==> src/rtl/fp_add_align_if.sv <==
// Operand-pair / result handshake bundle between the FP adder front end and its neighbours.
interface fp_add_align_if #(
  parameter int EXPONENT = 8,
  parameter int MANTISSA = 23
);
  logic                         in_valid;
  logic                         in_ready;
  logic [EXPONENT+MANTISSA:0]   a_i;
  logic [EXPONENT+MANTISSA:0]   b_i;
  logic                         out_valid;
  logic                         out_ready;
  logic                         sum_sign;
  logic [MANTISSA+4:0]          sum_unsigned;
  logic [EXPONENT-1:0]          sum_exp;

  modport master (
    output in_valid, a_i, b_i, out_ready,
    input  in_ready, out_valid, sum_sign, sum_unsigned, sum_exp
  );

  modport slave (
    input  in_valid, a_i, b_i, out_ready,
    output in_ready, out_valid, sum_sign, sum_unsigned, sum_exp
  );
endinterface

==> src/rtl/fp_add_align.sv <==
// FP adder front end: magnitude sort, align, signed-magnitude add; 2-cycle latency, 1/cycle, stalls on out_ready=0.
// FP_ADD_STICKY_EN: OR bits shifted out of the smaller operand into bit 0; undefined truncates them.
module fp_add_align #(
  parameter int EXPONENT = 8,
  parameter int MANTISSA = 23
) (
  input logic          clk,
  input logic          rst,
  fp_add_align_if.slave io
);
  localparam int          MW        = MANTISSA + 5;
  localparam logic [31:0] FAR_SHIFT = 32'(MANTISSA + 3);

  typedef struct packed {
    logic                sign_l;
    logic [EXPONENT-1:0] exp_l;
    logic [MANTISSA:0]   mant_l;
    logic [MANTISSA:0]   mant_s;
    logic [EXPONENT-1:0] diff;
    logic                op_sub;
    logic                both_zero;
    logic                zero_sign;
  } s1_t;

  logic                s1_valid;
  logic                s1_load;
  logic                s2_load;
  s1_t                 s1_d;
  s1_t                 s1_q;

  logic                sign_a;
  logic                sign_b;
  logic [EXPONENT-1:0] exp_a;
  logic [EXPONENT-1:0] exp_b;
  logic [MANTISSA-1:0] man_a;
  logic [MANTISSA-1:0] man_b;
  logic [MANTISSA:0]   ext_a;
  logic [MANTISSA:0]   ext_b;
  logic                a_larger;

  logic [MW-1:0]       l_al;
  logic [MW-1:0]       s_full;
  logic [MW-1:0]       s_sh;
  logic [MW-1:0]       mag;
  logic [31:0]         diff32;
  logic                far;
  logic                sign_d;
`ifdef FP_ADD_STICKY_EN
  logic                sticky;
`endif

  logic                out_valid_q;
  logic                sum_sign_q;
  logic [MW-1:0]       sum_unsigned_q;
  logic [EXPONENT-1:0] sum_exp_q;

  assign {sign_a, exp_a, man_a} = io.a_i;
  assign {sign_b, exp_b, man_b} = io.b_i;

  // A zero exponent means a zero operand: no hidden bit and no mantissa contribution.
  assign ext_a = (exp_a == '0) ? '0 : {1'b1, man_a};
  assign ext_b = (exp_b == '0) ? '0 : {1'b1, man_b};

  always_comb begin
    a_larger       = {exp_a, man_a} >= {exp_b, man_b};
    s1_d           = '0;
    s1_d.sign_l    = a_larger ? sign_a : sign_b;
    s1_d.exp_l     = a_larger ? exp_a  : exp_b;
    s1_d.mant_l    = a_larger ? ext_a  : ext_b;
    s1_d.mant_s    = a_larger ? ext_b  : ext_a;
    s1_d.diff      = a_larger ? (exp_a - exp_b) : (exp_b - exp_a);
    s1_d.op_sub    = sign_a ^ sign_b;
    s1_d.both_zero = (exp_a == '0) && (exp_b == '0);
    s1_d.zero_sign = sign_a & sign_b;
  end

  always_comb begin
    l_al   = {2'b00, s1_q.mant_l, 2'b00};
    s_full = {2'b00, s1_q.mant_s, 2'b00};
    diff32 = 32'(s1_q.diff);
    far    = diff32 >= FAR_SHIFT;
    s_sh   = far ? '0 : (s_full >> s1_q.diff);
`ifdef FP_ADD_STICKY_EN
    // Shifting back and comparing detects any lost 1 without building a mask.
    sticky  = far ? (|s_full) : ((s_sh << s1_q.diff) != s_full);
    s_sh[0] = s_sh[0] | sticky;
`endif
    mag    = s1_q.op_sub ? (l_al - s_sh) : (l_al + s_sh);
    if (s1_q.both_zero) begin
      sign_d = s1_q.zero_sign;
    end else if (mag == '0) begin
      sign_d = 1'b0;
    end else begin
      sign_d = s1_q.sign_l;
    end
  end

  assign s2_load     = ~out_valid_q | io.out_ready;
  assign s1_load     = ~s1_valid | s2_load;
  assign io.in_ready = s1_load;

  always_ff @(posedge clk or posedge rst) begin
    if (rst) begin
      s1_valid <= 1'b0;
      s1_q     <= '0;
    end else if (s1_load) begin
      s1_valid <= io.in_valid;
      if (io.in_valid) begin
        s1_q <= s1_d;
      end
    end
  end

  always_ff @(posedge clk or posedge rst) begin
    if (rst) begin
      out_valid_q    <= 1'b0;
      sum_sign_q     <= 1'b0;
      sum_unsigned_q <= '0;
      sum_exp_q      <= '0;
    end else if (s2_load) begin
      out_valid_q <= s1_valid;
      if (s1_valid) begin
        sum_sign_q     <= sign_d;
        sum_unsigned_q <= mag;
        sum_exp_q      <= s1_q.exp_l;
      end
    end
  end

  assign io.out_valid    = out_valid_q;
  assign io.sum_sign     = sum_sign_q;
  assign io.sum_unsigned = sum_unsigned_q;
  assign io.sum_exp      = sum_exp_q;
endmodule

==> src/flat_wrapper.sv <==
// flat-port wrapper written by rule: the top's interface ports become plain ports
module fp_add_align_flat 
#(
  parameter int EXPONENT = 8,
  parameter int MANTISSA = 23
)
  (clk, rst, io_in_valid, io_a_i, io_b_i, io_out_ready, io_in_ready, io_out_valid, io_sum_sign, io_sum_unsigned, io_sum_exp);
  fp_add_align_if #(.EXPONENT(EXPONENT), .MANTISSA(MANTISSA)) io_i ();
  input logic clk;
  input logic rst;
  input wire logic [$bits(io_i.in_valid)-1:0] io_in_valid;
  input wire logic [$bits(io_i.a_i)-1:0] io_a_i;
  input wire logic [$bits(io_i.b_i)-1:0] io_b_i;
  input wire logic [$bits(io_i.out_ready)-1:0] io_out_ready;
  output wire logic [$bits(io_i.in_ready)-1:0] io_in_ready;
  output wire logic [$bits(io_i.out_valid)-1:0] io_out_valid;
  output wire logic [$bits(io_i.sum_sign)-1:0] io_sum_sign;
  output wire logic [$bits(io_i.sum_unsigned)-1:0] io_sum_unsigned;
  output wire logic [$bits(io_i.sum_exp)-1:0] io_sum_exp;
  assign io_i.in_valid = io_in_valid;
  assign io_i.a_i = io_a_i;
  assign io_i.b_i = io_b_i;
  assign io_i.out_ready = io_out_ready;
  assign io_in_ready = io_i.in_ready;
  assign io_out_valid = io_i.out_valid;
  assign io_sum_sign = io_i.sum_sign;
  assign io_sum_unsigned = io_i.sum_unsigned;
  assign io_sum_exp = io_i.sum_exp;
  fp_add_align #(.EXPONENT(EXPONENT), .MANTISSA(MANTISSA)) u_core (.clk(clk), .rst(rst), .io(io_i));
endmodule
==> config.mk <==
export PLATFORM = ihp-sg13g2
export DESIGN_NAME = fp_add_align_flat
export DESIGN_NICKNAME = d
export VERILOG_FILES = /design/src/rtl/fp_add_align_if.sv /design/src/rtl/fp_add_align.sv /design/src/flat_wrapper.sv
export SDC_FILE = /design/constraint.sdc
export NUM_CORES = 1
export LEC_CHECK = 0
export ABC_AREA = 1
export BUFFER_PORTS_ARGS = -buffer_cell sg13g2_buf_2
export CORE_ASPECT_RATIO = 0.75
export CORE_MARGIN = 24
export CORE_UTILIZATION = 45
export CTS_CLUSTER_SIZE = 4
export DETAILED_ROUTE_END_ITERATION = 8
export PLACE_DENSITY = 0.64
export SLEW_MARGIN = 20
export SYNTH_ARGS = -nofsm -noshare
export SYNTH_HDL_FRONTEND = slang
export SYNTH_SLANG_ARGS = --single-unit
export TNS_END_PERCENT = 50
==> constraint.sdc <==
create_clock -name clk -period 2.8 [get_ports clk]
set_input_delay 0.14 -clock clk [delete_from_list [all_inputs] [get_ports clk]]
set_output_delay 0.14 -clock clk [all_outputs]
set_load 0.02 [all_outputs]
==> ihp-sg13g2_excerpts/config.mk <==
# Excerpt of ihp-sg13g2/config.mk
# A value set with ?= is a default, which the design's own settings replace.
export DONT_USE_CELLS += \
sg13g2_lgcp_1 \
sg13g2_sighold \
sg13g2_slgcp_1 \
sg13g2_dfrbp_2
export IO_PLACER_V ?= Metal2
export IO_PLACER_H ?= Metal3
export MIN_ROUTING_LAYER    ?= Metal2
export MAX_ROUTING_LAYER    ?= Metal5
==> ihp-sg13g2_excerpts/tech.lef <==
# Excerpt of ihp-sg13g2/lef/sg13g2_tech.lef
LAYER Metal1
  TYPE ROUTING ;
  DIRECTION HORIZONTAL ;
  PITCH 0.42 ;
  WIDTH 0.16 ;
END Metal1
LAYER Metal2
  TYPE ROUTING ;
  DIRECTION VERTICAL ;
  PITCH 0.48 ;
  WIDTH 0.20 ;
END Metal2
LAYER Metal3
  TYPE ROUTING ;
  DIRECTION HORIZONTAL ;
  PITCH 0.42 ;
  WIDTH 0.20 ;
END Metal3
LAYER Metal4
  TYPE ROUTING ;
  DIRECTION VERTICAL ;
  PITCH 0.48 ;
  WIDTH 0.20 ;
END Metal4
LAYER Metal5
  TYPE ROUTING ;
  DIRECTION HORIZONTAL ;
  PITCH 0.42 ;
  WIDTH 0.20 ;
END Metal5
# Excerpt of ihp-sg13g2/lef/sg13g2_stdcell.lef
SITE CoreSite
  CLASS CORE ;
  SIZE 0.48 BY 3.78 ;
END CoreSite
==> ihp-sg13g2_excerpts/setRC.tcl <==
# Excerpt of ihp-sg13g2/setRC.tcl
# kohm/um and pF/um, for estimates until the routed wires are extracted.
set_layer_rc -layer Metal2 -resistance 2.53519E-03 -capacitance 1.69121E-04
set_layer_rc -layer Metal3 -resistance 1.54329E-03 -capacitance 1.82832E-04
set_layer_rc -layer Metal4 -resistance 6.31424E-04 -capacitance 1.66454E-04
set_layer_rc -layer Metal5 -resistance 6.84051E-04 -capacitance 8.57431E-05
set_wire_rc -signal -resistance 2.07259E-03 -capacitance 1.73072E-04
set_wire_rc -clock -resistance 2.48603E-03 -capacitance 1.44812E-04
==> ihp-sg13g2_excerpts/cells.lib <==
/* Parts of the Liberty data used for synthesis and timing (excerpt, values as in the source).
   Cells: for some kinds of gate, the type with the most instances after synthesis (run 1). Some
   cells of the worst setup path after layout (run 1) are included. Some of that path's arcs have
   their delay table, in full. Everything else is left out. */
/* ihp-sg13g2/lib/sg13g2_stdcell_typ_1p20V_25C.lib */
library (sg13g2_stdcell_typ_1p20V_25C) {
  delay_model : table_lookup;
  capacitive_load_unit (1,pf);
  leakage_power_unit : "1pW";
  time_unit : "1ns";
  voltage_unit : "1V";
  nom_temperature : 25;
  nom_voltage : 1.2;
  operating_conditions (sg13g2_stdcell_typ_1p20V_25C) {
    process : 1;
    temperature : 25;
    voltage : 1.2;
  }
  lu_table_template (TIMING_DELAY_7x7ds1) {
    variable_1 : input_net_transition;
    variable_2 : total_output_net_capacitance;
  }
  cell (sg13g2_a21oi_2) {
    area : 14.5152;
    pin (Y) {
      direction : "output";
      function : "!((A1*A2)+B1)";
      timing () {
        related_pin : "A1";
        timing_sense : negative_unate;
        timing_type : combinational;
        cell_fall (TIMING_DELAY_7x7ds1) {
          index_1 ("0.0186, 0.0966, 0.174, 0.3294, 0.6408, 1.263, 2.5074");
          index_2 ("0.001, 0.0468, 0.078, 0.1296, 0.216, 0.36, 0.6");
          values ( \
            "0.0360945, 0.133629, 0.197825, 0.303535, 0.480483, 0.774502, 1.26474", \
            "0.0637239, 0.17566, 0.240317, 0.346135, 0.522742, 0.817585, 1.30751", \
            "0.0806653, 0.212489, 0.280869, 0.38807, 0.564745, 0.85905, 1.34941", \
            "0.103948, 0.270867, 0.350547, 0.467041, 0.647822, 0.942339, 1.43191", \
            "0.136403, 0.357858, 0.45845, 0.598073, 0.801582, 1.10925, 1.60085", \
            "0.179835, 0.48178, 0.614215, 0.795996, 1.04603, 1.40259, 1.93011", \
            "0.237309, 0.647697, 0.831107, 1.07427, 1.40553, 1.85557, 2.48591" \
          );
        }
      }
    }
    pin (A1) {
      direction : "input";
      capacitance : 0.00581304;
    }
    pin (A2) {
      direction : "input";
      capacitance : 0.00608028;
    }
    pin (B1) {
      direction : "input";
      capacitance : 0.00564011;
    }
  }
  cell (sg13g2_inv_1) {
    area : 5.4432;
    cell_leakage_power : 63.0032;
    pin (Y) {
      direction : "output";
      function : "!(A)";
    }
    pin (A) {
      direction : "input";
      capacitance : 0.00286745;
    }
  }
  cell (sg13g2_nand2_2) {
    area : 10.8864;
    pin (Y) {
      direction : "output";
      function : "!(A*B)";
      timing () {
        related_pin : "A";
        timing_sense : negative_unate;
        timing_type : combinational;
        cell_rise (TIMING_DELAY_7x7ds1) {
          index_1 ("0.0186, 0.0966, 0.174, 0.3294, 0.6408, 1.263, 2.5074");
          index_2 ("0.001, 0.0468, 0.078, 0.1296, 0.216, 0.36, 0.6");
          values ( \
            "0.0204448, 0.0866931, 0.130066, 0.201709, 0.321519, 0.521535, 0.854174", \
            "0.0389719, 0.129352, 0.17423, 0.246253, 0.366263, 0.566894, 0.898911", \
            "0.0479238, 0.162963, 0.213153, 0.287989, 0.408361, 0.608127, 0.94122", \
            "0.0586559, 0.215349, 0.278572, 0.365618, 0.493871, 0.696396, 1.0294", \
            "0.0700427, 0.290943, 0.376267, 0.490198, 0.644725, 0.866484, 1.20814", \
            "0.0791267, 0.387389, 0.510154, 0.665455, 0.870482, 1.14542, 1.53377", \
            "0.0791996, 0.503868, 0.678895, 0.90381, 1.19155, 1.56492, 2.05927" \
          );
        }
      }
    }
    pin (A) {
      direction : "input";
      capacitance : 0.00559162;
    }
    pin (B) {
      direction : "input";
      capacitance : 0.00571313;
    }
  }
  cell (sg13g2_nand3_1) {
    area : 9.072;
    cell_leakage_power : 87.1848;
    pin (Y) {
      direction : "output";
      function : "!(A*B*C)";
    }
    pin (A) {
      direction : "input";
      capacitance : 0.00287977;
    }
    pin (B) {
      direction : "input";
      capacitance : 0.00300949;
    }
    pin (C) {
      direction : "input";
      capacitance : 0.00297917;
    }
  }
  cell (sg13g2_nor2_1) {
    area : 7.2576;
    cell_leakage_power : 82.9235;
    pin (Y) {
      direction : "output";
      function : "!(A+B)";
    }
    pin (A) {
      direction : "input";
      capacitance : 0.00304068;
    }
    pin (B) {
      direction : "input";
      capacitance : 0.00291906;
    }
  }
  cell (sg13g2_nor2_2) {
    area : 10.8864;
    pin (Y) {
      direction : "output";
      function : "!(A+B)";
      timing () {
        related_pin : "A";
        timing_sense : negative_unate;
        timing_type : combinational;
        cell_rise (TIMING_DELAY_7x7ds1) {
          index_1 ("0.0186, 0.0966, 0.174, 0.3294, 0.6408, 1.263, 2.5074");
          index_2 ("0.001, 0.0234, 0.039, 0.0648, 0.108, 0.18, 0.3");
          values ( \
            "0.0393946, 0.106203, 0.15156, 0.226241, 0.351065, 0.55913, 0.905332", \
            "0.0627281, 0.136898, 0.183051, 0.258155, 0.383367, 0.591488, 0.938075", \
            "0.0745904, 0.16073, 0.209575, 0.286174, 0.411712, 0.620061, 0.966714", \
            "0.0886413, 0.198483, 0.254663, 0.338018, 0.468399, 0.678387, 1.02547", \
            "0.103554, 0.253653, 0.325128, 0.424193, 0.570256, 0.792368, 1.14477", \
            "0.12346, 0.326083, 0.422011, 0.551189, 0.728166, 0.984079, 1.36435", \
            "0.151259, 0.4223, 0.551574, 0.725507, 0.961217, 1.27751, 1.72753" \
          );
        }
      }
    }
    pin (A) {
      direction : "input";
      capacitance : 0.00580332;
    }
    pin (B) {
      direction : "input";
      capacitance : 0.00560432;
    }
  }
}
Word-level counts from Yosys, hierarchy flattened
Index checks and enable logic that the tools add are counted.

Register bits after elaboration: 107. Bits of input ports: 68. Output and inout bits: 39.

Shifts and indexed selects: 1. Bitwise logic cells: 6. Add/sub/neg operators: 4. Reductions and logical operators: 6. Magnitude comparators: 2. Multiplexer cells: 11.

Operators by type and width (count): 24-bit two-way mux (4); 28-bit two-way mux (2); 31-bit greater-or-equal comparator (1); 26-bit by 28-bit adder with 28-bit output (1); 28-bit logical NOT (1); 26-bit by 8-bit >> shifter with 28-bit output (1); 26-bit by 28-bit subtractor with 28-bit output (1); 8-bit logical NOT (2); 8-bit two-way mux (2); 8-bit subtractor (2); 8-bit by 5-bit greater-or-equal comparator with 1-bit output, second input constant (1); 2-bit AND reduction (2); 1-bit two-way mux (3); 1-bit inverter (2); 1-bit OR (2); 1-bit bitwise AND (1); 1-bit logical AND (1); 1-bit bitwise XOR (1).

Longest topological paths before layout
Gate-level depths: netlist (run 1).

Depth in word-level cells: 7. Mapped depth: 42. Gate-level depth less buffers: 41.

Least setup slack after synthesis (run 1)
No wires, ideal clock.

Kind: flip-flop to flip-flop. Start point: reg u_core.s1_q, in the netlist u_core.diff32[6]. End point: reg u_core.sum_sign_q, in the netlist u_core.io.sum_sign. Required time: 2.678 ns. Arrival: 2.558 ns. Setup time: 0.122 ns. Cell stages (with the launch flop): 40. Slack: 0.120 ns. Buffers on the path: 2. Path through: dfrbpq_1 nor2_2 buf_8 buf_16 nand3_1 nand2_2 nand3_1 nand2_1 inv_2 nor2_2 nand2_2 nand3_1 nand2_2 nand2b_2 nand2_2 nand2_2 nand3_1 nand2_1 [4 not listed] xor2_1 nand2_1 nor2_1 nand2_1 nor2_2 nand2_2 nor2_1 nand2_1 nor2_2 nand2_1 nor2_1 nand2_2 nor2_2 nand2_2 nor2_2 nand3_1 nand2_2 a21oi_2.

Longest elaborated chain between the ends: 7. Elaborated cells between the ends (all ways): 9. Classes of those cells: 2 x add/sub; 1 x order compare; 1 x shift; 4 x mux; 1 x reduce/logical.

RTL lines: start, declared (RTL line fp_add_align.sv:29) `s1_t s1_q;`; start signal, assigned (RTL line fp_add_align.sv:105) `s1_q <= '0;`; start signal, assigned (RTL line fp_add_align.sv:109) `s1_q <= s1_d;`; 26-bit by 8-bit >> shifter with 28-bit output / 8-bit by 5-bit greater-or-equal comparator with 1-bit output (equally long branches) (RTL line fp_add_align.sv:82, fp_add_align.sv:81); 28-bit two-way mux * (RTL line fp_add_align.sv:82) `s_sh = far ? '0 : (s_full >> s1_q.diff);`; 26-bit by 28-bit adder with 28-bit output / 26-bit by 28-bit subtractor with 28-bit output (equally long branches) (RTL line fp_add_align.sv:88) `mag = s1_q.op_sub ? (l_al - s_sh) : (l_al + s_sh);`; 28-bit two-way mux * (RTL line fp_add_align.sv:88); 28-bit logical NOT * (RTL line fp_add_align.sv:91) `end else if (mag == '0) begin`; 1-bit two-way mux * (RTL line fp_add_align.sv:91); 1-bit two-way mux * (RTL line fp_add_align.sv:89) `if (s1_q.both_zero) begin`; end signal, assigned (RTL line fp_add_align.sv:123) `sum_sign_q <= sign_d;`; end, declared (RTL line fp_add_align.sv:53) `logic sum_sign_q;`.

Mark *: on every way between the ends. The rest lies on a longest branch, timed or not. A chain may end at the register's enable or synchronous reset.

Worst setup path in the final report (run 1)
Start point: reg u_core.s1_q, in the netlist u_core.diff32[6]. End point: reg u_core.sum_unsigned_q[12], in the netlist u_core.io.sum_unsigned[12].

Longest elaborated chain between the ends: 4. Elaborated cells between the ends (all ways): 6. Classes of those cells: 2 x add/sub; 1 x order compare; 1 x shift; 2 x mux.

RTL lines: 26-bit by 8-bit >> shifter with 28-bit output / 8-bit by 5-bit greater-or-equal comparator with 1-bit output (equally long branches) (RTL line fp_add_align.sv:82, fp_add_align.sv:81); 28-bit two-way mux * (RTL line fp_add_align.sv:82); 26-bit by 28-bit adder with 28-bit output / 26-bit by 28-bit subtractor with 28-bit output (equally long branches) (RTL line fp_add_align.sv:88); 28-bit two-way mux * (RTL line fp_add_align.sv:88); end signal, assigned (RTL line fp_add_align.sv:124) `sum_unsigned_q <= mag;`; end, declared (RTL line fp_add_align.sv:54) `logic [MW-1:0] sum_unsigned_q;`.

Marked as above.

The excerpt's cells in the synthesized netlist (run 1)
Cells by type: nand3_1 (count 229, area 2077.5 µm²); inv_1 (count 173, area 941.7 µm²); nor2_1 (count 141, area 1023.3 µm²); nand2_2 (count 58, area 631.4 µm²); nor2_2 (count 11, area 119.8 µm²); a21oi_2 (count 3, area 43.5 µm²); types not in the excerpt (25) (count 736, area 11238.5 µm²); total (count 1351, area 16075.7 µm²).

Worst setup path after layout (run 1), arc by arc
Extracted parasitics: loads include the wires, and delays are computed at the effective capacitance, not at the whole load.

Kind: flip-flop to flip-flop. Launch clock arrival: 0.3011 ns.

Arc by arc: dfrbpq_1 (arc CLK -> Q, edges rise -> fall, input wire delay 0.0000 ns, slew at the input 0.0311 ns, load 0.0093 pF, cell delay 0.1805 ns, arrival at the output 0.4816 ns); nor2_2 (arc A -> Y, edges fall -> rise, input wire delay 0.0001 ns, slew at the input 0.0371 ns, load 0.0095 pF, cell delay 0.0710 ns, arrival at the output 0.5527 ns); buf_8 (arc A -> X, edges rise -> rise, input wire delay 0.0000 ns, slew at the input 0.0579 ns, load 0.0597 pF, cell delay 0.0978 ns, arrival at the output 0.6506 ns); buf_8 (arc A -> X, edges rise -> rise, input wire delay 0.0003 ns, slew at the input 0.0427 ns, load 0.0320 pF, cell delay 0.0796 ns, arrival at the output 0.7305 ns); nand3_1 (arc A -> Y, edges rise -> fall, input wire delay 0.0005 ns, slew at the input 0.0295 ns, load 0.0093 pF, cell delay 0.0984 ns, arrival at the output 0.8294 ns); nand3_1 (arc C -> Y, edges fall -> rise, input wire delay 0.0001 ns, slew at the input 0.1004 ns, load 0.0090 pF, cell delay 0.0906 ns, arrival at the output 0.9202 ns); buf_1 (arc A -> X, edges rise -> rise, input wire delay 0.0001 ns, slew at the input 0.0676 ns, load 0.0043 pF, cell delay 0.0804 ns, arrival at the output 1.0007 ns); nand3_1 (arc C -> Y, edges rise -> fall, input wire delay 0.0000 ns, slew at the input 0.0290 ns, load 0.0109 pF, cell delay 0.1206 ns, arrival at the output 1.1213 ns); nand2_2 (arc A -> Y, edges fall -> rise, input wire delay 0.0001 ns, slew at the input 0.1139 ns, load 0.0106 pF, cell delay 0.0609 ns, arrival at the output 1.1823 ns); nand3_1 (arc B -> Y, edges rise -> fall, input wire delay 0.0001 ns, slew at the input 0.0515 ns, load 0.0164 pF, cell delay 0.1595 ns, arrival at the output 1.3419 ns); nand3_1 (arc A -> Y, edges fall -> rise, input wire delay 0.0005 ns, slew at the input 0.1639 ns, load 0.0133 pF, cell delay 0.1158 ns, arrival at the output 1.4582 ns); buf_1 (arc A -> X, edges rise -> rise, input wire delay 0.0001 ns, slew at the input 0.0917 ns, load 0.0049 pF, cell delay 0.0924 ns, arrival at the output 1.5507 ns); [14 not listed]; buf_1 (arc A -> X, edges rise -> rise, input wire delay 0.0003 ns, slew at the input 0.1431 ns, load 0.0034 pF, cell delay 0.1027 ns, arrival at the output 2.5661 ns); buf_1 (arc A -> X, edges rise -> rise, input wire delay 0.0000 ns, slew at the input 0.0288 ns, load 0.0050 pF, cell delay 0.0656 ns, arrival at the output 2.6318 ns); buf_1 (arc A -> X, edges rise -> rise, input wire delay 0.0000 ns, slew at the input 0.0298 ns, load 0.0052 pF, cell delay 0.0667 ns, arrival at the output 2.6985 ns); buf_1 (arc A -> X, edges rise -> rise, input wire delay 0.0000 ns, slew at the input 0.0307 ns, load 0.0026 pF, cell delay 0.0597 ns, arrival at the output 2.7583 ns); buf_1 (arc A -> X, edges rise -> rise, input wire delay 0.0000 ns, slew at the input 0.0214 ns, load 0.0057 pF, cell delay 0.0647 ns, arrival at the output 2.8230 ns); buf_1 (arc A -> X, edges rise -> rise, input wire delay 0.0001 ns, slew at the input 0.0324 ns, load 0.0060 pF, cell delay 0.0704 ns, arrival at the output 2.8934 ns); buf_1 (arc A -> X, edges rise -> rise, input wire delay 0.0001 ns, slew at the input 0.0340 ns, load 0.0058 pF, cell delay 0.0704 ns, arrival at the output 2.9639 ns); buf_1 (arc A -> X, edges rise -> rise, input wire delay 0.0001 ns, slew at the input 0.0332 ns, load 0.0036 pF, cell delay 0.0636 ns, arrival at the output 3.0276 ns); buf_1 (arc A -> X, edges rise -> rise, input wire delay 0.0000 ns, slew at the input 0.0251 ns, load 0.0042 pF, cell delay 0.0618 ns, arrival at the output 3.0895 ns); buf_1 (arc A -> X, edges rise -> rise, input wire delay 0.0001 ns, slew at the input 0.0269 ns, load 0.0032 pF, cell delay 0.0597 ns, arrival at the output 3.1493 ns); buf_2 (arc A -> X, edges rise -> rise, input wire delay 0.0000 ns, slew at the input 0.0233 ns, load 0.0072 pF, cell delay 0.0678 ns, arrival at the output 3.2172 ns); a21oi_2 (arc A1 -> Y, edges rise -> fall, input wire delay 0.0001 ns, slew at the input 0.0264 ns, load 0.0031 pF, cell delay 0.0433 ns, arrival at the output 3.2606 ns).

Arrival: 3.2606 ns. Required time: 2.9885 ns. Slack: -0.2721 ns.

==> results of run 1 <==
## sequential cells by signal (all words and copies together) (netlist names)
register                cells
u_core.l_al                24
u_core.s1_valid             1
u_core.s1_q                36
u_core.io.sum_exp           8
u_core.io.out_valid         1
u_core.io.sum_sign          1
u_core.diff32               8
u_core.io.sum_unsigned     28
## what timing repair did
action | in CTS | in global routing
setup endpoints to repair | 10 | 16
setup buffers | 43 | 33
hold endpoints to repair | 1 | 0
hold buffers | 1 | 0
resized for setup | 21 | 41
pin swaps | 29 | 39
## tightest hold or removal path, cell delays in order
cell and delay (ps):
buf_2 70, nand3_1 40, a22oi_1 50
## placed cells by master (no fill, tap or decap), types with 3 or more instances in the layout
| master | netlist | routed |
|---|---|---|
| a21o_1 | 5 | 5 |
| a21oi_1 | 121 | 111 |
| a21oi_2 | 3 | 13 |
| a221oi_1 | 19 | 19 |
| a22oi_1 | 46 | 46 |
| and2_1 | 6 | 6 |
| buf_1 | 41 | 292 |
| buf_16 | 3 | 18 |
| buf_2 | 11 | 130 |
| buf_4 | 6 | 4 |
| buf_8 | 4 | 19 |
| dfrbpq_1 | 107 | 106 |
| inv_1 | 173 | 178 |
| inv_2 | 5 | 5 |
| mux2_1 | 13 | 13 |
| nand2_1 | 186 | 158 |
| nand2_2 | 58 | 86 |
| nand2b_1 | 13 | 13 |
| nand2b_2 | 3 | 3 |
| nand3_1 | 229 | 229 |
| nand4_1 | 9 | 9 |
| nor2_1 | 141 | 135 |
| nor2_2 | 11 | 17 |
| nor2b_1 | 16 | 14 |
| nor2b_2 | 2 | 4 |
| nor3_1 | 12 | 12 |
| nor4_1 | 4 | 3 |
| o21ai_1 | 77 | 77 |
| xnor2_1 | 20 | 20 |
| xor2_1 | 6 | 6 |
## cells by family after synthesis
| logic type | share of synthesized area (%) |
|---|---|
| buffers and inverters | 10.6 |
| AND/OR/NAND/NOR | 36.3 |
| flip-flops | 32.6 |
| AO/OA/AOI/OAI | 16.7 |
| multiplexers | 1.47 |
| XOR/XNOR | 2.35 |
## through the flow
| step | worst slack, ps | utilization, % | power (mW) |
|---|---|---|---|
| global placement | -261 | 53.8 | 4.99 |
| floorplan | 120 | - | 4.13 |
| detailed placement | -372 | 53.8 | 5.02 |
| global route | -556 | 58.5 | 7.00 |
| finish | -272 | 58.5 | 6.64 |
| CTS | -240 | 57.4 | 6.53 |
## layer usage
metal / routed length [µm] / track usage, % / vias to the layer above / share of wire (%)
Metal4: 1520 / 0.0840 / 3 / 3.5
Metal1: - / - / 5389 / -
Metal3: 20000 / 17.1 / 295 / 46
Metal5: 35 / 0 / - / 0.081
Metal2: 21600 / 23.3 / 4768 / 50
## power groups by stage
stage	clock (mW)	sequential [mW]	combinational, mW
2_1_floorplan	0	2.76	1.37
3_3_place_gp	0	2.68	2.31
3_5_place_dp	0	2.68	2.34
4_1_cts	1.37	2.67	2.50
5_1_grt	1.42	2.69	2.88
6_report	1.35	2.66	2.63
## cell type report
class	instances	share of cell area (%)
repair buffers	447	19.2
clock buffers	17	3.71
inverters	179	4.89
multi-input cells	1000	46.1
clock inverters	5	0.135
flip-flops and latches	107	25.9
## worst max path at each step
| stage | end | slack [ps] | depth (start not counted) |
|---|---|---|---|
| final | u_core.io.sum_unsigned[12] | -270 | 37 |
| after global routing | u_core.io.sum_sign | -560 | 39 |
| after CTS | u_core.io.sum_sign | -240 | 38 |
| after detailed placement | u_core.io.sum_sign | -370 | 38 |
| after global placement | u_core.io.sum_sign | -260 | 36 |
| after floorplan | u_core.io.sum_sign | 120 | 39 |
==> flow_metrics.env, run 1 <==
export IMPL_p_comb_share_pct=39.6
export IMPL_die_x_um=266
export IMPL_row_count=42
export IMPL_syn_cell_area_um2=16100
export IMPL_first_iter_violations=663
export IMPL_fin_worst_skew_ps=7.68
export IMPL_cp_buffers_inverters=16
export IMPL_fmax_mhz=326
export IMPL_drv_fanout=1
export IMPL_cts_sinks=107
export IMPL_p_leak_nw=998
export IMPL_wl_per_cell_um=24.6
export IMPL_required_ps=2990
export IMPL_peakVddDrop_mv=4.04
export IMPL_grt_pass1_wl_mm=66.3
export IMPL_worst_slew_pin_slew_ps=467
export IMPL_power_switching_mw=2.13
export IMPL_cts_tree="done"
export IMPL_drv_slew=0
export IMPL_die_h_um=212
export IMPL_synthTopCellsByArea="dfrbpq_1 33%, nand3_1 13%, nand2_1 8.4%"
export IMPL_p_per_area_nw_per_um2=328
export IMPL_min_from="io_a_i[0]"
export IMPL_worstReg2RegStart="u_core.diff32[6]"
export IMPL_timing_final_crit_share_pct=110
export IMPL_post_dp_cell_area_um2=18600
export IMPL_ys_flop_type="dfrbpq_1"
export IMPL_finalCriticalPeriod_ps=3070
export IMPL_cpMostUsedCell="buf_1"
export IMPL_crit_family="simple AND/OR/NAND/NOR gates"
export IMPL_hold_depth=3
export IMPL_slowest_delay_ps=180
export IMPL_clk_pin_slew_worst_paths_ps=30
export IMPL_yosysMostFrequentCell="nand3_1"
export IMPL_post_place_cells=1668
export IMPL_clkPwrFrac_pct=20.3
export IMPL_vias=10500
export IMPL_dpl_hpwl_mm=35.0
export IMPL_start_util_pct=46.5
export IMPL_swShare_pct=32.2
export IMPL_synth_nets=1419
export IMPL_min_to="u_core.l_al[2]"
export IMPL_yosysTopAreaCell="dfrbpq_1"
export IMPL_synth_warnings=1
export IMPL_layout_nets=1820
export IMPL_p_seq_share_pct=40.1
export IMPL_fin_cells=1755
export IMPL_postSynthAreaPerCell_um2=11.9
export IMPL_intPower_mw=4.50
export IMPL_setup_tns_final_ps=-1230
export IMPL_regArea_um2=5240
export IMPL_maxCapViolations=0
export IMPL_finalSetupViolations=9
export IMPL_io_buffers=106
export IMPL_grt_overflow=0
export IMPL_timing_slew_headroom_pct=81.4
export IMPL_violations="fanout limit, setup timing"
export IMPL_pin_count=107
export IMPL_clock_root_buffer="buf_8"
export IMPL_drive_gt1_share_pct=17.2
export IMPL_multi_input_area_um2=9330
export IMPL_route_final_wire_length_mm=43.2
export IMPL_timing_final_hold_violations=0
export IMPL_grtUsageTotal_pct=10.0
export IMPL_reg2reg_slack_ps=-270
export IMPL_reg2reg_depth=37
export IMPL_postRouteAntennaNets=0
export IMPL_drc_errors=0
export IMPL_setup_worst_path_end_class="flip-flop"
export IMPL_outcome="finished with violations"
export IMPL_synth_commonest_cells="229 x nand3_1, 186 x nand2_1, 173 x inv_1"
export IMPL_whs_ps=38.3
export IMPL_r2r_end="u_core.io.sum_unsigned[12]"
export IMPL_cp_slowest_cell="dfrbpq_1"
export IMPL_grt_max_degree=17
export IMPL_synth_cell_types=31
export IMPL_yosysSeqAreaShare_pct=32.6
export IMPL_area_growth_synth_to_final_pct=25.8
export IMPL_cp_max_fo=8
export IMPL_cts_made_buffers=17
export IMPL_fin_ws_ps=-272
export IMPL_hold_class="in2reg"
export IMPL_htree_levels=4
export IMPL_synth_cells=1351
export IMPL_dr_pass1_iters=5
export IMPL_rsz0062_at_grt="yes"
export IMPL_tap_cells=0
export IMPL_fin_area_um2=20200
export IMPL_cp_start_kind="flip-flop"
export IMPL_gp_congestion=0.547
export IMPL_coreArea_um2=34600
export IMPL_dieArea_um2=56400
export IMPL_clock_latency_ps=310
export IMPL_path_class="reg2reg"
export IMPL_clk_path_buf_depth=2
export IMPL_grt_pass1_vias=10500
export IMPL_synth_seq_cells=107
export IMPL_antenna_found_initial=0
export IMPL_netlist_area_leader_share_pct=32.6
export IMPL_startpoint="u_core.diff32[6]"
export IMPL_fillerInstances=2044
export IMPL_arrival_ps=3260
export IMPL_antennaDiodeCount=0
export IMPL_vias_per_cell=5.96
(Power assumes the default switching activity.)
==> inputs of run 2 (changes only) <==
HOLD_SLACK_MARGIN = 0.15   (was unset)
==> run 2 against run 1 <==
The flow still finishes with violations (fanout limit, setup timing). Non-clock buffer count rose by 74. Sequential share of layout area fell by 1.4 points. Final cell count rose by 4.2%. Wire length rose by 3.1%. Sequential power barely moved. Via count rose by 4.1%. First-iteration DRC count rose by 17%. Global-route usage rose by 0.26 points. Sequential cell count did not move. Die area did not move. Count of clock-buffer cells in the layout did not move. Setup slack got worse by 150 ps. Critical endpoint is now u_core.io.sum_unsigned[8].
==> flow_metrics.env, run 2 (same netlist as run 1, synthesis figures left out) <==
export IMPL_outcome="finished with violations"
export IMPL_violations="fanout limit, setup timing"
export IMPL_p_seq_share_pct=39.5
export IMPL_first_iter_violations=779
export IMPL_coreArea_um2=34600
export IMPL_fillerInstances=1959
export IMPL_cp_slowest_cell="dfrbpq_1"
export IMPL_reg2reg_depth=41
export IMPL_fmax_mhz=311
export IMPL_clk_path_buf_depth=2
export IMPL_vias_per_cell=5.95
export IMPL_io_buffers=106
export IMPL_min_from="io_a_i[25]"
export IMPL_p_per_area_nw_per_um2=316
export IMPL_finalSetupViolations=10
export IMPL_grt_pass1_vias=10700
export IMPL_gp_congestion=0.547
export IMPL_p_comb_share_pct=40.6
export IMPL_fin_area_um2=21400
export IMPL_drv_slew=0
export IMPL_multi_input_area_um2=9360
export IMPL_fin_util_pct=61.8
export IMPL_intPower_mw=4.59
export IMPL_worst_slew_pin_slew_ps=462
export IMPL_timing_final_crit_share_pct=115
export IMPL_timing_final_hold_violations=0
export IMPL_row_count=42
export IMPL_dieArea_um2=56400
export IMPL_pin_count=107
export IMPL_wl_metal3_mm=20.2
export IMPL_drv_fanout=1
export IMPL_regArea_um2=5240
export IMPL_grt_pass1_wl_mm=68.2
export IMPL_tap_cells=0
export IMPL_fin_worst_skew_ps=7.29
export IMPL_clock_root_buffer="buf_8"
export IMPL_maxCapViolations=0
export IMPL_antenna_found_initial=0
export IMPL_drc_errors=0
export IMPL_timing_slew_headroom_pct=81.6
export IMPL_wl_metal4_mm=2.05
export IMPL_postRouteAntennaNets=0
export IMPL_path_class="reg2reg"
export IMPL_r2r_end="u_core.io.sum_unsigned[8]"
export IMPL_cp_start_kind="flip-flop"
export IMPL_most_common_layout_cells="302 x buf_1, 229 x nand3_1, 178 x inv_1"
export IMPL_metal2_length_mm=22.2
export IMPL_layout_nets=1894
export IMPL_dpl_hpwl_mm=35.0
export IMPL_hold_class="in2reg"
export IMPL_finalCriticalPeriod_ps=3220
export IMPL_route_final_wire_length_mm=44.5
export IMPL_clkPwrFrac_pct=20.0
export IMPL_dr_pass1_iters=5
export IMPL_hold_depth=5
export IMPL_grtUsageTotal_pct=10.3
export IMPL_post_dp_cell_area_um2=18600
export IMPL_arrival_ps=3400
export IMPL_setup_worst_path_end_class="flip-flop"
export IMPL_wl_per_cell_um=24.3
export IMPL_final_common_cell="buf_1"
export IMPL_min_to="u_core.s1_q[61]"
export IMPL_fin_ws_ps=-417
export IMPL_grt_overflow=0
export IMPL_largest_reg_flops=36
export IMPL_slowest_delay_ps=180
export IMPL_reg2reg_slack_ps=-420
export IMPL_cp_max_fo=6
export IMPL_cts_made_buffers=17
export IMPL_cts_sinks=107
export IMPL_swShare_pct=32.1
export IMPL_whs_ps=159
export IMPL_drive_gt1_share_pct=17.1
export IMPL_rsz0062_at_grt="yes"
export IMPL_required_ps=2980
export IMPL_grt_max_degree=17
export IMPL_power_switching_mw=2.17
export IMPL_clk_pin_slew_worst_paths_ps=30
export IMPL_htree_levels=4
export IMPL_peakVddDrop_mv=5.04
export IMPL_vias=10900
export IMPL_top_register="u_core.s1_q"
export IMPL_area_growth_synth_to_final_pct=33.1
export IMPL_start_util_pct=46.5
export IMPL_die_x_um=266
export IMPL_cts_tree="done"
export IMPL_antennaDiodeCount=0
export IMPL_p_leak_nw=951
export IMPL_die_h_um=212
export IMPL_clock_latency_ps=310
export IMPL_worstReg2RegStart="u_core.diff32[6]"
export IMPL_cpMostUsedCell="buf_1"
==> run 2: per-layer routing <==
layer / vias to the layer above / part of all wire (%) / track usage (%)
Metal1: 5538 / - / -
Metal2: 4949 / 50 / 24.4
Metal3: 385 / 45 / 17.2
Metal4: 8 / 4.6 / 0.122
Metal5: - / 0.13 / 0
==> run 2: worst max path at each step <==
stage               depth (start not counted)  slack (ps)                   endpoint              from
floorplan                                  39         120         u_core.io.sum_sign  u_core.diff32[6]
global placement                           36        -260         u_core.io.sum_sign  u_core.diff32[6]
detailed placement                         38        -370         u_core.io.sum_sign  u_core.diff32[6]
CTS                                        38        -240         u_core.io.sum_sign  u_core.diff32[7]
global route                               41        -590  u_core.io.sum_unsigned[8]  u_core.diff32[6]
finish                                     41        -420  u_core.io.sum_unsigned[8]  u_core.diff32[6]
==> run 2: power groups by stage <==
stage,clock network (mW),registers [mW],logic [mW]
detailed placement,0,2.68,2.34
global placement,0,2.68,2.31
global route,1.42,2.69,3.00
floorplan,0,2.76,1.37
CTS,1.37,2.67,2.56
finish,1.35,2.67,2.74
==> run 2: metrics by stage <==
stage / instances / total power [mW] / setup TNS [ps] / setup slack [ps]
after floorplan: 1351 / 4.13 / 0 / 120
final: 1829 / 6.76 / -1890 / -417
after CTS: 1798 / 6.59 / -1290 / -240
after global placement: 1668 / 4.99 / -551 / -261
after global routing: 1829 / 7.11 / -5270 / -586
after detailed placement: 1668 / 5.02 / -1390 / -372
==> run 2: worst max-delay path, delay by kind of cell, from the launching register on <==
kind	cells	cell delay, ps
compound gates	2	160
buf+inv	21	1420
simple gates	17	1160
xor+xnor	1	150
flops	1	180
==> run 2: final cells by class <==
class	count	area share, %
Clock inverter	5	0.127
Multi-Input combinational cell	1000	43.8
Inverter	179	4.62
Sequential cell	107	24.5
Clock buffer	17	3.50
Timing Repair Buffer	521	23.5
==> run 2: repair_timing <==
item / in CTS / in global routing
hold buffers: 65 / 0
hold endpoints to repair: 56 / 0
setup buffers: 43 / 42
pin swaps: 29 / 45
endpoints found under the setup margin: 10 / 57
gates resized for setup: 21 / 61
==> inputs of run 3 (changes only) <==
CELL_PAD_IN_SITES_DETAIL_PLACEMENT = 1   (was unset)
CELL_PAD_IN_SITES_GLOBAL_PLACEMENT = 1   (was unset)
CORE_UTILIZATION = 41   (was 45)
GPL_TIMING_DRIVEN = 0   (was unset)
PLACE_DENSITY = 0.75   (was 0.64)
==> run 3 against run 2 <==
The run still ends with fanout limit, setup timing unresolved. Combinational power grew 5%. Maximum frequency shrank 13%. Non-clock buffer count shrank 53. Final area shrank 1.4%. Sequential share of layout area grew 0.36 points. Utilization shrank 6.3 points. Critical path type unchanged. Setup slack lost 480 ps. Largest cell class unchanged. Worst hold slack gained 22 ps. Global-route usage grew 2.3 points. Count of clock-buffer cells in the layout is the same.
==> flow_metrics.env, run 3 (same netlist as run 1, synthesis figures left out) <==
export IMPL_grt_pass1_vias=11500
export IMPL_arrival_ps=3880
export IMPL_timing_slew_headroom_pct=84.6
export IMPL_rsz0062_at_grt="yes"
export IMPL_clkPwrFrac_pct=19.9
export IMPL_p_comb_share_pct=41.5
export IMPL_intPower_mw=4.55
export IMPL_setup_tns_final_ps=-6800
export IMPL_worst_slew_pin_slew_ps=386
export IMPL_dr_pass1_iters=5
export IMPL_wl_per_cell_um=33.4
export IMPL_grt_overflow=0
export IMPL_largest_reg_flops=36
export IMPL_crit_family="simple AND/OR/NAND/NOR gates"
export IMPL_dieArea_um2=60700
export IMPL_pin_count=107
export IMPL_area_growth_synth_to_final_pct=31.2
export IMPL_critical_path_depth=44
export IMPL_grt_pass1_wl_mm=87.1
export IMPL_fin_util_pct=55.5
export IMPL_route_final_wire_length_mm=59.4
export IMPL_wl_metal4_mm=3.54
export IMPL_cts_tree="done"
export IMPL_most_common_layout_cells="232 x buf_1, 229 x nand3_1, 173 x inv_1"
export IMPL_cp_slowest_cell="dfrbpq_2"
export IMPL_fin_cells=1776
export IMPL_swShare_pct=34.3
export IMPL_io_buffers=106
export IMPL_first_iter_violations=817
export IMPL_metal2_length_mm=28.4
export IMPL_grtUsageTotal_pct=12.6
export IMPL_antennaDiodeCount=0
export IMPL_drive_gt1_share_pct=18.4
export IMPL_row_count=44
export IMPL_setup_worst_path_end_class="flip-flop"
export IMPL_fmax_mhz=270
export IMPL_drv_slew=0
export IMPL_finalCriticalPeriod_ps=3700
export IMPL_p_per_area_nw_per_um2=329
export IMPL_startpoint="u_core.diff32[6]"
export IMPL_cts_sinks=107
export IMPL_power_switching_mw=2.38
export IMPL_layout_nets=1841
export IMPL_cp_buffers_inverters=19
export IMPL_top_signal_layer_used="Metal5"
export IMPL_clk_pin_slew_worst_paths_ps=30
export IMPL_reg2reg_depth=44
export IMPL_top_register="u_core.s1_q"
export IMPL_vias_per_cell=6.41
export IMPL_postRouteAntennaNets=0
export IMPL_path_class="reg2reg"
export IMPL_maxCapViolations=0
export IMPL_worstReg2RegStart="u_core.diff32[6]"
export IMPL_post_place_cells=1540
export IMPL_violations="fanout limit, setup timing"
export IMPL_clk_path_buf_depth=2
export IMPL_timing_final_hold_violations=0
export IMPL_clock_root_buffer="buf_8"
export IMPL_cts_made_buffers=17
export IMPL_htree_levels=4
export IMPL_fin_ws_ps=-902
export IMPL_grt_max_degree=17
export IMPL_cp_max_fo=6
export IMPL_die_h_um=219
export IMPL_finalPower_mw=6.93
export IMPL_gp_congestion=0.550
export IMPL_min_from="io_a_i[27]"
export IMPL_required_ps=2970
export IMPL_vias=11400
export IMPL_hold_class="in2reg"
export IMPL_drv_fanout=1
export IMPL_clock_latency_ps=310
export IMPL_p_seq_share_pct=38.7
export IMPL_start_util_pct=42.3
export IMPL_die_x_um=277
export IMPL_cpMostUsedCell="buf_1"
export IMPL_timing_final_crit_share_pct=132
export IMPL_outcome="finished with violations"
export IMPL_fillerInstances=2862
export IMPL_cp_start_kind="flip-flop"
export IMPL_p_leak_nw=989
export IMPL_fin_worst_skew_ps=5.24
export IMPL_dpl_hpwl_mm=44.5
export IMPL_slowest_delay_ps=190
export IMPL_finalSetupViolations=18
export IMPL_tap_cells=0
export IMPL_final_common_cell="buf_1"
export IMPL_hold_depth=5
export IMPL_coreArea_um2=38000
export IMPL_peakVddDrop_mv=7.04
export IMPL_wl_metal3_mm=27.0
export IMPL_drc_errors=0
export IMPL_antenna_found_initial=0
-- run 3: final timing paths --
path,end,slack [ps]
max,u_core.io.sum_unsigned[12],-900
min in group asynchronous,u_core.l_al[8],460
min,u_core.s1_q[63],180
min reg2reg,u_core.io.sum_exp[5],290
max in group asynchronous,u_core.s1_q[12],1760
max reg2reg,u_core.io.sum_unsigned[12],-900
-- run 3: timing repair --
item	4_1_cts	5_1_grt
endpoints found under the hold margin	56	0
endpoints found under the setup margin	20	56
setup buffers	127	63
hold buffers	65	0
pin swaps	36	49
resized for setup	59	56
-- run 3: through the flow --
step                      cell area [µm²]  setup WS (ps)  hold WS, ps
final                               21100           -902          181
after detailed placement            17600          -1050          283
after global routing                21100          -1180          181
after floorplan                     16100            120          249
after CTS                           20600           -531          152
after global placement              17000           -502          280
-- run 3: layout make-up --
type                    instances  area, µm²  area share (%)
plain buffers                  65        717            3.40
clock buffers                  17        749            3.55
clock inverters                 5       27.2           0.129
inverters                     179        998            4.73
multi-input cells            1000       9330            44.2
flip-flops and latches        107       5250            24.9
repair buffers                403       4020            19.1
-- run 3: tightest hold or removal path, cell delays in order --
cell and delay (ps):
buf_2 60, inv_1 60, a21oi_1 70, o21ai_1 60
o21ai_1 60
-- run 3: power groups by stage --
stage | Combinational, mW | Clock, mW | Sequential, mW
after global routing | 3.09 | 1.44 | 2.71
after floorplan | 1.37 | 0 | 2.76
final | 2.88 | 1.38 | 2.68
after global placement | 2.11 | 0 | 2.70
after detailed placement | 2.24 | 0 | 2.69
after CTS | 2.63 | 1.38 | 2.67
-- run 3: per-layer routing --
| metal | vias up | track usage, % |
|---|---|---|
| Metal1 | 5443 | - |
| Metal2 | 5367 | 29.2 |
| Metal3 | 532 | 21.2 |
| Metal4 | 40 | 0.745 |
| Metal5 | - | 0.102 |
